**src/rtl/alu_md.sv**
```systemverilog
// alu_md: single-issue ALU with an iterative multiply/divide unit.
// Base operations complete in one cycle; multiply/divide iterate one bit per
// cycle for OPERAND_LENGTH cycles. Results are held in DONE until taken.
module alu_md #(
    parameter int OPERAND_LENGTH = 32,
    parameter int PC_LENGTH      = 32
) (
    input  logic                      clk,
    input  logic                      rst_n,
    input  logic                      in_valid,
    output logic                      in_ready,
    input  logic [OPERAND_LENGTH-1:0] opd1,
    input  logic [OPERAND_LENGTH-1:0] opd2,
    input  logic [OPERAND_LENGTH-1:0] opd3,
    input  logic [OPERAND_LENGTH-1:0] opd4,
    input  logic [PC_LENGTH-1:0]      pc,
    input  logic                      alu_mux1_select,
    input  logic [1:0]                alu_mux2_select,
    input  logic [3:0]                alu_op_select,
    input  logic                      alu_pc_select,
    input  logic                      md_en,
    output logic                      out_valid,
    input  logic                      out_ready,
    output logic [OPERAND_LENGTH-1:0] alu_result,
    output logic [OPERAND_LENGTH-1:0] comp_result
);

    localparam int W  = OPERAND_LENGTH;
    localparam int SW = $clog2(W);
    localparam int CW = $clog2(W) + 1;

    typedef enum logic [1:0] {
        IDLE = 2'd0,
        BUSY = 2'd1,
        DONE = 2'd2
    } state_e;

    state_e          state_q, state_d;
    logic [W-1:0]    result_q, result_d;
    logic            comp_q, comp_d;
    logic [2*W-1:0]  acc_q, acc_d;      // mul: {partial product, multiplier}; div: {remainder, quotient}
    logic [W-1:0]    b_q, b_d;          // multiplicand / divisor magnitude
    logic [2:0]      op_q, op_d;
    logic            neg_q, neg_d;      // negate the selected result at the end
    logic [CW-1:0]   cnt_q, cnt_d;

    logic            fire;

    // Base ALU datapath signals
    logic [W-1:0]    pc_ext;
    logic [W-1:0]    add_a;
    logic [W-1:0]    add_res;
    logic [W-1:0]    logic_res;
    logic [SW-1:0]   shamt;
    logic [W-1:0]    shift_res;
    logic [W-1:0]    cmp_x, cmp_y;
    logic            cmp_bit;
    logic [W-1:0]    base_res;
    logic            base_cmp;

    // Multiply/divide setup and iteration signals
    logic            sgn_a, sgn_b;
    logic            a_neg, b_neg;
    logic [W-1:0]    a_abs, b_abs;
    logic            neg_init;
    logic [W:0]      mul_sum;
    logic [2*W-1:0]  mul_next;
    logic [W:0]      div_part;
    logic            div_ge;
    logic [W-1:0]    div_diff;
    logic [2*W-1:0]  div_next;
    logic [2*W-1:0]  step;
    logic [2*W-1:0]  prod_fix;
    logic [W-1:0]    md_res;

    assign in_ready    = (state_q == IDLE) || ((state_q == DONE) && out_ready);
    assign fire        = in_valid && in_ready;
    assign out_valid   = (state_q == DONE);
    assign alu_result  = result_q;
    assign comp_result = {{(W-1){1'b0}}, comp_q};

    // Single-cycle base ALU: adder, logic, shifter and comparator on live inputs.
    always_comb begin
        // NOTE: every variable gets a default first so no path can infer a latch.
        pc_ext                 = '0;
        pc_ext[PC_LENGTH-1:0]  = pc;
        add_a                  = alu_pc_select ? pc_ext : opd1;
        add_res                = alu_op_select[3] ? (add_a - opd2) : (add_a + opd2);

        logic_res = '0;
        case (alu_op_select)
            4'b0000: logic_res = ~opd1;
            4'b0001: logic_res = ~opd2;
            4'b0111: logic_res = opd1 & opd2;
            4'b0110: logic_res = opd1 | opd2;
            4'b0100: logic_res = opd1 ^ opd2;
            default: logic_res = '0;
        endcase

        shamt     = opd2[SW-1:0];
        shift_res = '0;
        case (alu_op_select)
            4'b0011: shift_res = opd1 << shamt;
            4'b0001: shift_res = opd1 >> shamt;
            4'b0111: shift_res = $unsigned($signed(opd1) >>> shamt);
            default: shift_res = '0;
        endcase

        cmp_x   = alu_mux1_select ? opd3 : opd1;
        cmp_y   = alu_mux1_select ? opd4 : opd2;
        cmp_bit = 1'b0;
        case (alu_op_select)
            4'b0000: cmp_bit = (cmp_x == cmp_y);
            4'b0001: cmp_bit = (cmp_x != cmp_y);
            4'b0010: cmp_bit = ($signed(cmp_x) >= $signed(cmp_y));
            4'b0110: cmp_bit = (cmp_x >= cmp_y);
            4'b0011: cmp_bit = ($signed(cmp_x) <  $signed(cmp_y));
            4'b0111: cmp_bit = (cmp_x <  cmp_y);
            default: cmp_bit = 1'b0;
        endcase

        base_cmp = 1'b0;
        case (alu_mux2_select)
            2'b00:   base_res = add_res;
            2'b01:   base_res = logic_res;
            2'b10:   base_res = shift_res;
            default: begin
                base_res = {{(W-1){1'b0}}, cmp_bit};
                base_cmp = cmp_bit;
            end
        endcase
    end

    // Multiply/divide operand conditioning: work on magnitudes, remember final sign.
    always_comb begin
        a_neg = opd1[W-1];
        b_neg = opd2[W-1];
        sgn_a = 1'b0;
        sgn_b = 1'b0;
        case (alu_op_select[2:0])
            3'b001, 3'b100, 3'b110: begin sgn_a = 1'b1; sgn_b = 1'b1; end
            3'b010:                 sgn_a = 1'b1;
            default: ;
        endcase
        a_abs = (sgn_a && a_neg) ? (~opd1 + 1'b1) : opd1;
        b_abs = (sgn_b && b_neg) ? (~opd2 + 1'b1) : opd2;

        neg_init = 1'b0;
        case (alu_op_select[2:0])
            3'b001, 3'b010: neg_init = (sgn_a && a_neg) ^ (sgn_b && b_neg);
            // A zero divisor leaves the all-ones quotient magnitude un-negated.
            3'b100:         neg_init = (a_neg ^ b_neg) && (opd2 != '0);
            3'b110:         neg_init = a_neg;
            default:        neg_init = 1'b0;
        endcase
    end

    // One iteration of shift-add multiply or restoring divide, plus result fix-up.
    always_comb begin
        mul_sum  = {1'b0, acc_q[2*W-1:W]} + (acc_q[0] ? {1'b0, b_q} : {(W+1){1'b0}});
        mul_next = {mul_sum, acc_q[W-1:1]};

        div_part = {acc_q[2*W-1:W], acc_q[W-1]};
        div_ge   = (div_part >= {1'b0, b_q});
        div_diff = div_part[W-1:0] - b_q;
        div_next = {(div_ge ? div_diff : div_part[W-1:0]), acc_q[W-2:0], div_ge};

        step     = op_q[2] ? div_next : mul_next;
        prod_fix = neg_q ? -step : step;

        case (op_q)
            3'b000:                 md_res = prod_fix[W-1:0];
            3'b001, 3'b010, 3'b011: md_res = prod_fix[2*W-1:W];
            3'b100, 3'b101:         md_res = neg_q ? -step[W-1:0] : step[W-1:0];
            default:                md_res = neg_q ? -step[2*W-1:W] : step[2*W-1:W];
        endcase
    end

    // Next-state logic: accept requests, iterate in BUSY, hold the result in DONE.
    always_comb begin
        state_d  = state_q;
        result_d = result_q;
        comp_d   = comp_q;
        acc_d    = acc_q;
        b_d      = b_q;
        op_d     = op_q;
        neg_d    = neg_q;
        cnt_d    = cnt_q;

        case (state_q)
            IDLE, DONE: begin
                if (state_q == DONE && out_ready) begin
                    state_d = IDLE;
                end
                if (fire) begin
                    if (md_en) begin
                        state_d = BUSY;
                        acc_d   = {{W{1'b0}}, a_abs};
                        b_d     = b_abs;
                        op_d    = alu_op_select[2:0];
                        neg_d   = neg_init;
                        cnt_d   = '0;
                    end else begin
                        state_d  = DONE;
                        result_d = base_res;
                        comp_d   = base_cmp;
                    end
                end
            end
            BUSY: begin
                acc_d = step;
                cnt_d = cnt_q + CW'(1);
                if (cnt_q == CW'(W - 1)) begin
                    state_d  = DONE;
                    result_d = md_res;
                    comp_d   = 1'b0;
                end
            end
            default: state_d = IDLE;
        endcase
    end

    // State and datapath registers, cleared by asynchronous reset.
    always_ff @(posedge clk or negedge rst_n) begin
        if (!rst_n) begin
            state_q  <= IDLE;
            result_q <= '0;
            comp_q   <= 1'b0;
            acc_q    <= '0;
            b_q      <= '0;
            op_q     <= '0;
            neg_q    <= 1'b0;
            cnt_q    <= '0;
        end else begin
            // NOTE: non-blocking assignments so every register samples pre-edge values.
            state_q  <= state_d;
            result_q <= result_d;
            comp_q   <= comp_d;
            acc_q    <= acc_d;
            b_q      <= b_d;
            op_q     <= op_d;
            neg_q    <= neg_d;
            cnt_q    <= cnt_d;
        end
    end

endmodule

```
**config.mk**
```make
export PLATFORM = asap7
export DESIGN_NAME = alu_md
export DESIGN_NICKNAME = d
export VERILOG_FILES = /design/src/rtl/alu_md.sv
export SDC_FILE = /design/constraint.sdc
export NUM_CORES = 1
export LEC_CHECK = 0
export ABC_AREA = 1
export BUFFER_PORTS_ARGS = -buffer_cell BUFx2_ASAP7_75t_R
export CAP_MARGIN = 0
export CORE_MARGIN = 1.5
export CORE_UTILIZATION = 45
export CORNER = BC
export CTS_CLUSTER_SIZE = 20
export DETAILED_ROUTE_END_ITERATION = 8
export MAX_ROUTING_LAYER = M5
export PLACE_DENSITY_LB_ADDON = 0.1
export SLEW_MARGIN = 25
export SYNTH_ARGS = -nofsm -noshare
export SYNTH_HDL_FRONTEND = slang
export SYNTH_SLANG_ARGS = --single-unit
```
**constraint.sdc**
```tcl
# times in ps, capacitances in fF
create_clock -name clk -period 481 [get_ports clk]
set_clock_uncertainty 5 [all_clocks]
set_input_delay 96.2 -clock clk [delete_from_list [all_inputs] [get_ports clk]]
set_output_delay 96.2 -clock clk [all_outputs]
set_load 5 [all_outputs]
```
==> out/results.tsv, run 1 <==
metric	value	unit
outcome	finished, final reports clean	
Fmax	2120	MHz
final worst-path cycle share	98.3	%
Mapped Area	473	µm²
Min-Delay Path Class	flip-flop to flip-flop	
Setup TNS	0	ps
reg2reg start	b_q[19]	
largest family of logic cells by synthesized area	compound AO/OA/AOI/OAI gates	
Hold Crit Start	cnt_q[4]	
wire length on M4	1.82	mm
Hold Vio Cnt, Final	0	
Clock transition at path regs	11	ps
CTS tree	built	
via/cell ratio	8.29	
maximum fanout along the worst path	8	
CTS Root Cell	BUFx8	
total wire length	17.5	mm
P_leak	310	nW
H-tree levels	4	
routed length on M2	6.35	mm
# clock sinks	141	
layout cell share with drive strength beyond 1	26.0	%
Avg Inst Size Synth	0.104	µm²
CTS buffer count	17	
XOR/XNOR Fraction of Synth Area	6.60	%
Post-synth top cells	617 x INVx1, 570 x NAND2x1, 517 x NOR2x1, 477 x AO21x1, 402 x OAI21x1	
Crit Path Class	flip-flop to flip-flop	
Compound-Gate Fraction of Synth Area	38.6	%
post-synthesis adder-cell area fraction	0.533	%
post-route cell area	513	µm²
initial core utilization	45.4	%
Area growth, synth to finish	8.45	%
post-synth top area share	11.3	%
Final GP Congestion	0.779	
IO Count	239	
Power Density	19100	nW/µm²
largest cells by area after synthesis	DFFASRHQNx1 11%, NAND2x1 11%, OAI21x1 9.9%	
yosys warns	1	
Finish-stage setup viols	0	
Distinct cells, synth	48	
post-detail-place hpwl	14.7	mm
total number of vias	43339	
Die X	35.4	µm
CP Capture Type	flip-flop	
Max Slew Vio Count	0	
die area	1250	µm²
First DRT Iteration DRCs	728	
IO buf count	207	
Synth area leader	DFFASRHQNx1	
sequential cell area fraction in the yosys report	11.3	%
Seq cells post-synth	141	
placed cell areas	501	µm²
Cells after Synth	4564	
number of diodes	0	
M3 Routed Length	8.79	mm
largest net degree at the start of global routing	72	
FFs w/ async S/R, synth	100	%
vias in the first global route	35996	
Crit. Startpoint	b_q[19]	
DRC viols	0	
count leader, synth	INVx1	
Rows	119	
gr usage total	20.8	%
simple-gate area share of the yosys netlist	32.5	%
Worst slew margin	44.9	%
Wirelength per Cell	3.34	µm
final worst slack	8.38	ps
Req. time, crit path	523	ps
CP arrival	515	ps
startpoint types	flip-flop	
Clock Tree Buf Depth	2	
FF-to-FF setup slack	8	ps
DR pass1 iterations	5	
Main synth FF type	DFFASRHQNx1	
Core Box Area	1040	µm²
final hold slack	33.6	ps
maximum VDD drop	7.96	mV
clock latency on the worst-skew pair	64	ps
Die Y	35.4	µm
final-stage net count	5096	
max cap viols	0	
Highest Signal Layer	M5	
antenna-violating nets left	0	
Final min period	473	ps
total gr overflow	0	
first-pass GRT wire length	24.3	mm
Worst Tran Pin Value	176	ps
Setup WS pre-CTS	-2.39	ps
CTS hold repair buffers	0	
[worst paths after layout]
check	cells after the start	to
max	20	alu_result[14]
min	1	cnt_q[4]
max reg2reg	20	alu_result[14]
min reg2reg	1	cnt_q[4]
max in group asynchronous	3	b_q[2]
min in group asynchronous	1	b_q[23]
[area by class of cell]
class	instances	area, µm²
fillers	6299	528
clock buffers	19	5.55
multi-input cells	3511	370
inverters	631	27.9
flip-flops and latches	141	53.5
tie cells	172	7.52
clock inverters	13	1.91
well taps	298	8.69
repair buffers	445	38.0
[placed cells by master, fill, tap and decap left out, types with 29 or more instances in the layout]
cell type	n
INVx1	613
NAND2x1	568
NOR2x1	515
AO21x1	477
OAI21x1	402
AOI21x1	331
AND2x2	265
OA21x2	211
BUFx3	207
BUFx2	206
XOR2x2	153
DFFASRHQNx1	141
TIEHIx1	141
AND3x1	80
AO32x1	78
NAND3x1	57
AO221x1	45
XNOR2x2	34
BUFx6f	32
TIELOx1	31
AO22x1	30
NOR2x2	29
[power breakdown]
part / switching [W] / internal [W]
Combinational: 0.00501 / 0.00325
Sequential: 0.000230 / 0.000732
Clock: 0.000240 / 0.000349
[logic make-up (layout without fill, tap and decap cells)]
logic type | count (synthesis) | after routing
DFF | 141 | 141
xor gates and xnor gates | 194 | 194
and+or+nand+nor | 1632 | 1632
AOI/OAI and AO/OA | 1668 | 1668
buffers and inverters | 910 | 1108
adders and majority gates | 17 | 17
other | 2 | 172
[registers in the layout, summed over array words and instances, names as in the netlist]
| signal | flops |
|---|---|
| alu_result | 32 |
| comp_q | 1 |
| neg_q | 1 |
| cnt_q | 6 |
| state_q | 2 |
| acc_q | 64 |
| b_q | 32 |
| op_q | 3 |
[per-layer routing]
layer	up-vias	track usage (%)
M2	24307	37.2
M5	0	3.18
M7	-	-
M6	0	-
M3	3149	34.0
M4	264	2.84
M1	15619	-
[worst max-delay path: stages (launching register included)]
cell         delay, ps
DFFASRHQNx1         53
XOR2x2              32
INVx1               15
NAND2x1             15
OAI21x1             15
AOI21x1             13
OAI21x1             18
INVx1               10
NAND2x1             18
NOR2x2              23
OAI21x1             31
NOR2x2              19
NAND2x1             21
OAI21x1             19
AND2x2              32
NAND2x2             16
NAND2x2             19
INVx1               23
OA21x2              24
AOI211x1            11
OAI21x1             12
[per-stage QoR]
stage	instances	utilization, %	total power, W
floorplan	4734	-	0.00773
global placement	5150	48.1	0.00894
detailed placement	5150	48.1	0.00895
CTS	5182	48.8	0.00956
global route	5230	49.3	0.0101
finish	5230	49.3	0.00981
[repair_timing]
action,CTS,global route
setup endpoints to repair,0,19
resized for setup,0,5
setup buffers,0,47
Power figures use the tool's default switching activity.
==> run 2, diff against run 1 <==
MAX_ROUTING_LAYER = default   (was M5)
==> out/results.tsv, run 2 (synthesis results as in run 1) <==
metric	value	unit	change
post-detail-place hpwl	14.7	mm	about the same
CTS tree	built		unchanged
post-route cell area	517	µm²	was 513 µm²
RSZ-0062 raised after global routing	true		
total gr overflow	0		unchanged
Clock transition at path regs	13	ps	was 11 ps
Hold Vio Cnt, Final	0		unchanged
Hold Crit Start	cnt_q[4]		unchanged
Register Area	53.5	µm²	unchanged
Pwr Total	0.0100	W	was 0.00981 W
final worst slack	8.16	ps	was 8.38 ps
IO Count	239		unchanged
antenna-violating nets left	0		unchanged
Clock Tree Buf Depth	2		unchanged
max cap viols	0		unchanged
placed cell areas	499	µm²	was 501 µm²
first-pass GRT wire length	24.2	mm	was 24.3 mm
clock latency on the worst-skew pair	70	ps	was 64 ps
Die X	35.4	µm	unchanged
maximum VDD drop	9.05	mV	was 7.96 mV
Reg power frac	9.7	%	was 9.8%
# clock sinks	141		unchanged
total wire length	17.6	mm	was 17.5 mm
Largest Register	acc_q		unchanged
CTS buffer count	17		unchanged
final-stage net count	5102		was 5096
CP Capture Type	flip-flop		unchanged
Min-Delay Path Class	flip-flop to flip-flop		unchanged
largest net degree at the start of global routing	65		was 72
Sw Pwr	0.00555	W	was 0.00548 W
Wirelength per Cell	3.36	µm	was 3.34 µm
fillers	6248		was 6299
Power Density	19300	nW/µm²	was 19100 nW/µm²
Rows	119		unchanged
final worst-path cycle share	98.3	%	about the same
Finish-stage setup viols	0		unchanged
Gate power share	84.1	%	was 84.2%
Final GP Congestion	0.691		was 0.779
Final min period	473	ps	about the same
DRC viols	0		unchanged
maximum fanout along the worst path	12		was 8
Fmax	2110	MHz	was 2120 MHz
die area	1250	µm²	unchanged
layout cell share with drive strength beyond 1	26.5	%	was 26.0%
fin util	49.6	%	was 49.3%
CP arrival	514	ps	was 515 ps
Worst Reg-to-Reg Cells	23		was 20
Crit. Startpoint	b_q[21]		was b_q[19]
total number of vias	43492		was 43.3k
Setup WS pre-CTS	-5.87	ps	was -2.39 ps
Power Internal	0.00445	W	was 0.00433 W
CTS Root Cell	BUFx8		unchanged
startpoint types	flip-flop		unchanged
via/cell ratio	8.31		was 8.29
vias in the first global route	36276		was 36.0k
CTS hold repair buffers	0		unchanged
outcome	finished, final reports clean		unchanged
Req. time, crit path	522	ps	was 523 ps
Max Slew Vio Count	0		unchanged
Die Y	35.4	µm	unchanged
gr usage total	16.1	%	was 20.8%
H-tree levels	4		unchanged
worst hold stages	1		unchanged
number of diodes	0		unchanged
most frequent cells in the layout	611 x INVx1, 564 x NAND2x1, 498 x NOR2x1, 477 x AO21x1, 402 x OAI21x1		was 613 x INVx1, 568 x NAND2x1, 515 x NOR2x1, 477 x AO21x1, 402 x OAI21x1
final hold slack	33.2	ps	was 33.6 ps
P_leak	313	nW	was 310 nW
Clk pwr share	6.2	%	was 6.0%
commonest non-fill, non-tap cell in the layout	INVx1		unchanged
sw frac	55.5	%	was 55.8%
reg2reg start	b_q[21]		was b_q[19]
Worst slew margin	33.3	%	was 44.9%
First DRT Iteration DRCs	719		was 728
Area growth, synth to finish	9.23	%	was 8.45%
Crit Path Class	flip-flop to flip-flop		unchanged
DR pass1 iterations	6		was 5
initial core utilization	45.4	%	unchanged
Worst Tran Pin Value	213	ps	was 176 ps
area of the multi-input gates	371	µm²	was 370 µm²
Core Box Area	1040	µm²	unchanged
Largest register FFs	64		unchanged
IO buf count	207		unchanged
==> run 2: repair_timing <==
action	CTS	global route
setup buffers	0	69
gates resized for setup	0	32
endpoints found under the setup margin	0	19
==> run 2: final timing paths <==
path / slack (ps) / end
worst max register to register: 8 / alu_result[31]
worst min-delay path: 33 / cnt_q[4]
max in group asynchronous: 315 / acc_q[34]
min in group asynchronous: 35 / acc_q[40]
worst min register to register: 33 / cnt_q[4]
worst max-delay path: 8 / alu_result[31]
==> run 2: critical path, cell delays in order (launching register included) <==
cell         delay [ps]
DFFASRHQNx1          56
XNOR2x2              32
NAND2x1              17
NOR2x1               19
AOI21x1              16
OAI21x1              18
INVx1                10
NAND2x1              18
NOR2x2               22
BUFx6f               24
BUFx6f               21
AOI21x1              12
OAI21x1              18
NAND2x2              14
NOR2x1               16
NAND2x1              19
OAI21x1              14
NAND2x1              24
NOR2x1               14
AOI21x1              11
NAND2x1              10
NAND2x1              11
AOI21x1               9
NAND2x1              10
==> run 2: stage by stage <==
| stage | setup TNS, ps | cells |
|---|---|---|
| after global routing | -2.77 | 5236 |
| after CTS | 0 | 5165 |
| after global placement | -1.48 | 5133 |
| final | 0 | 5236 |
| after floorplan | 0 | 4734 |
| after detailed placement | -15.1 | 5133 |
==> run 2: area by class of cell <==
class                   instances  area share (%)
tie cells                     172            1.46
clock buffers                  18            1.07
inverters                     631            5.40
clock inverters                14           0.674
repair buffers                451            7.53
well taps                     298            1.68
flip-flops and latches        141            10.3
multi-input cells            3511            71.8
==> run 2: routing by layer <==
layer / vias to the layer above / wire length [µm] / global-route usage [%]
M1: 15631 / - / -
M2: 24281 / 6080 / 35.9
M3: 3171 / 8600 / 33.1
M4: 391 / 2120 / 4.38
M5: 10 / 746 / 4.38
M6: 8 / 3 / 0.00483
M7: - / 26 / 0.193
==> run 2: power groups by stage <==
stage	Sequential [W]	Clock, W	Combinational (W)
floorplan	0.000925	0	0.00680
global placement	0.000984	0	0.00795
detailed placement	0.000986	0	0.00797
CTS	0.000977	0.000622	0.00799
global route	0.000977	0.000640	0.00867
finish	0.000966	0.000623	0.00841
==> run 3, diff against run 2 <==
--- a/config.mk
+++ b/config.mk
@@ -16,2 +16,3 @@
 export PLACE_DENSITY_LB_ADDON = 0.1
+export SETUP_SLACK_MARGIN = 50.0
 export SLEW_MARGIN = 25
==> constraint.sdc (replaced) <==
# times in ps, capacitances in fF
create_clock -name clk -period 481 [get_ports clk]
set_clock_uncertainty 5 [all_clocks]
set_input_delay 72.15 -clock clk [delete_from_list [all_inputs] [get_ports clk]]
set_output_delay 72.15 -clock clk [all_outputs]
set_load 5 [all_outputs]
==> out/results.tsv, run 3 (synthesis results as in run 1) <==
metric	value	unit	change
outcome	finished, final reports clean		unchanged
maximum VDD drop	9.13	mV	was 9.05 mV
Max Slew Vio Count	0		unchanged
layout cell share with drive strength beyond 1	30.4	%	was 26.5%
CP Capture Type	flip-flop		unchanged
Die X	35.4	µm	unchanged
Power Density	20400	nW/µm²	was 19300 nW/µm²
Setup WS pre-CTS	10.3	ps	was -5.87 ps
final worst slack	30.0	ps	was 8.16 ps
via/cell ratio	8.23		was 8.31
post-route non-filler standard cell count	5403		was 5236
startpoint types	flip-flop		unchanged
Final min period	451	ps	was 473 ps
Wirelength per Cell	3.34	µm	was 3.36 µm
Crit Path Class	flip-flop to flip-flop		unchanged
Core Box Area	1040	µm²	unchanged
maximum fanout along the worst path	8		was 12
Rows	119		unchanged
Sw Pwr	0.00588	W	was 0.00555 W
total wire length	18.0	mm	was 17.6 mm
antenna-violating nets left	0		unchanged
first-pass GRT wire length	24.8	mm	was 24.2 mm
CP arrival	491	ps	was 514 ps
First DRT Iteration DRCs	762		was 719
Req. time, crit path	521	ps	was 522 ps
DR pass1 iterations	4		was 6
largest net degree at the start of global routing	78		was 65
Clock transition at path regs	13	ps	about the same
total gr overflow	0		unchanged
gr usage total	16.5	%	was 16.1%
Worst Tran Pin Value	195	ps	was 213 ps
final-stage net count	5269		was 5102
sw frac	53.8	%	was 55.5%
Clk pwr share	5.6	%	was 6.2%
max cap viols	0		unchanged
Reg power frac	8.4	%	was 9.7%
final hold slack	10.4	ps	was 33.2 ps
RSZ-0062 raised after global routing	true		unchanged
Fmax	2220	MHz	was 2110 MHz
post-detail-place hpwl	14.6	mm	was 14.7 mm
Hold Vio Cnt, Final	0		unchanged
DRC viols	0		unchanged
most frequent cells in the layout	589 x INVx1, 536 x NAND2x1, 476 x AO21x1, 474 x NOR2x1, 402 x OAI21x1		was 611 x INVx1, 564 x NAND2x1, 498 x NOR2x1, 477 x AO21x1, 402 x OAI21x1
initial core utilization	45.4	%	unchanged
CTS Root Cell	BUFx8		unchanged
total number of vias	44466		was 43.5k
Largest register FFs	64		unchanged
Die Y	35.4	µm	unchanged
Clock Tree Buf Depth	2		unchanged
vias in the first global route	36888		was 36.3k
IO buf count	207		unchanged
Finish-stage setup viols	0		unchanged
CTS buffer count	17		unchanged
Largest Register	acc_q		unchanged
Min-Delay Path Class	input pin to async pin		was flip-flop to flip-flop
Setup TNS	0	ps	unchanged
placed insts	5123		was 5133
final worst-path cycle share	93.8	%	was 98.3%
IO Count	239		unchanged
P_leak	333	nW	was 313 nW
Area growth, synth to finish	13.1	%	was 9.23%
die area	1250	µm²	unchanged
commonest non-fill, non-tap cell in the layout	INVx1		unchanged
H-tree levels	4		unchanged
CTS tree	built		unchanged
Pwr Total	0.0109	W	was 0.0100 W
Gate power share	85.9	%	was 84.1%
Final GP Congestion	0.663		was 0.691
Power Internal	0.00505	W	was 0.00445 W
# clock sinks	141		unchanged
Worst slew margin	39.1	%	was 33.3%
clock latency on the worst-skew pair	67	ps	was 70 ps
number of diodes	0		unchanged
## run 3: cell count changes in the layout (fill, tap and decap cells not counted), moves of 4 or more
cell | previous run | this run
NAND2x1 | 564 | 536
INVx1 | 611 | 589
INVx2 | 19 | 38
NOR2x2 | 46 | 70
AND2x2 | 265 | 261
NAND2x2 | 26 | 54
AND2x4 | 2 | 6
BUFx6f | 31 | 42
BUFx3 | 211 | 361
NOR2x1 | 498 | 474
## run 3: worst max-delay path: stages, from the launching register on
cell	delay [ps]
DFFASRHQNx1	55
BUFx6f	26
BUFx12f	21
OR3x1	31
NAND2x2	22
NOR2x2	14
AOI21x1	20
NAND2x1	10
OAI21x1	15
NAND2x1	10
AOI21x1	15
AOI21x1	25
NAND2x1	21
NOR2x1	17
NAND2x1	18
OAI21x1	16
NAND3x1	19
OAI21x1	10
OAI21x1	14
OAI21x1	15
NAND3x1	14
## run 3: path summary, 6_finish.rpt
kind / from / endpoint / slack (ps) / depth (start not counted)
max: acc_q[0] / alu_result[28] / 30 / 20
min: rst_n / acc_q[59] / 10 / 2
max reg2reg: acc_q[0] / alu_result[28] / 30 / 20
min reg2reg: cnt_q[4] / cnt_q[4] / 33 / 1
max in group asynchronous: rst_n / acc_q[27] / 320 / 5
min in group clk: out_ready / state_q[1] / 24 / 3
## run 3: repair_timing
| action | CTS | global route |
|---|---|---|
| setup buffers | 161 | 80 |
| gates cloned | 4 | 0 |
| hold buffers | 0 | 1 |
| resized for setup | 107 | 33 |
| hold endpoints to repair | 0 | 7 |
| setup endpoints to repair | 29 | 29 |
| pin swaps | 140 | 120 |
## run 3: power by group through the flow
stage / Combinational (W) / Sequential (W) / Clock, W
after floorplan: 0.00682 / 0.000926 / 0
after global placement: 0.00798 / 0.000965 / 0
after detailed placement: 0.00799 / 0.000969 / 0
after CTS: 0.00886 / 0.000923 / 0.000617
after global routing: 0.00965 / 0.000934 / 0.000631
final: 0.00939 / 0.000923 / 0.000613
## run 3: cell type report
cell class	count	area (µm²)
clock buffer	20	5.79
clock inverter	12	2.06
fill	6255	506
inverter	631	28.3
multi-input combinational	3511	375
sequential	141	53.5
tap	298	8.69
tie	172	7.52
timing repair buffer	618	54.8
## run 3: metal layers
layer / vias to the layer above / wire length (µm) / global-route usage (%)
M3: 3466 / 8660 / 33.4
M5: 14 / 731 / 4.29
M4: 362 / 2380 / 5.30
M7: - / 3 / 0
M1: 15962 / - / -
M6: 4 / 7 / 0
M2: 24658 / 6240 / 37.2
## run 3: through the flow
stage,instance area [µm²],utilization (%)
floorplan,482,-
global placement,498,47.8
detailed placement,498,47.8
CTS,526,50.5
global route,535,51.4
finish,535,51.4
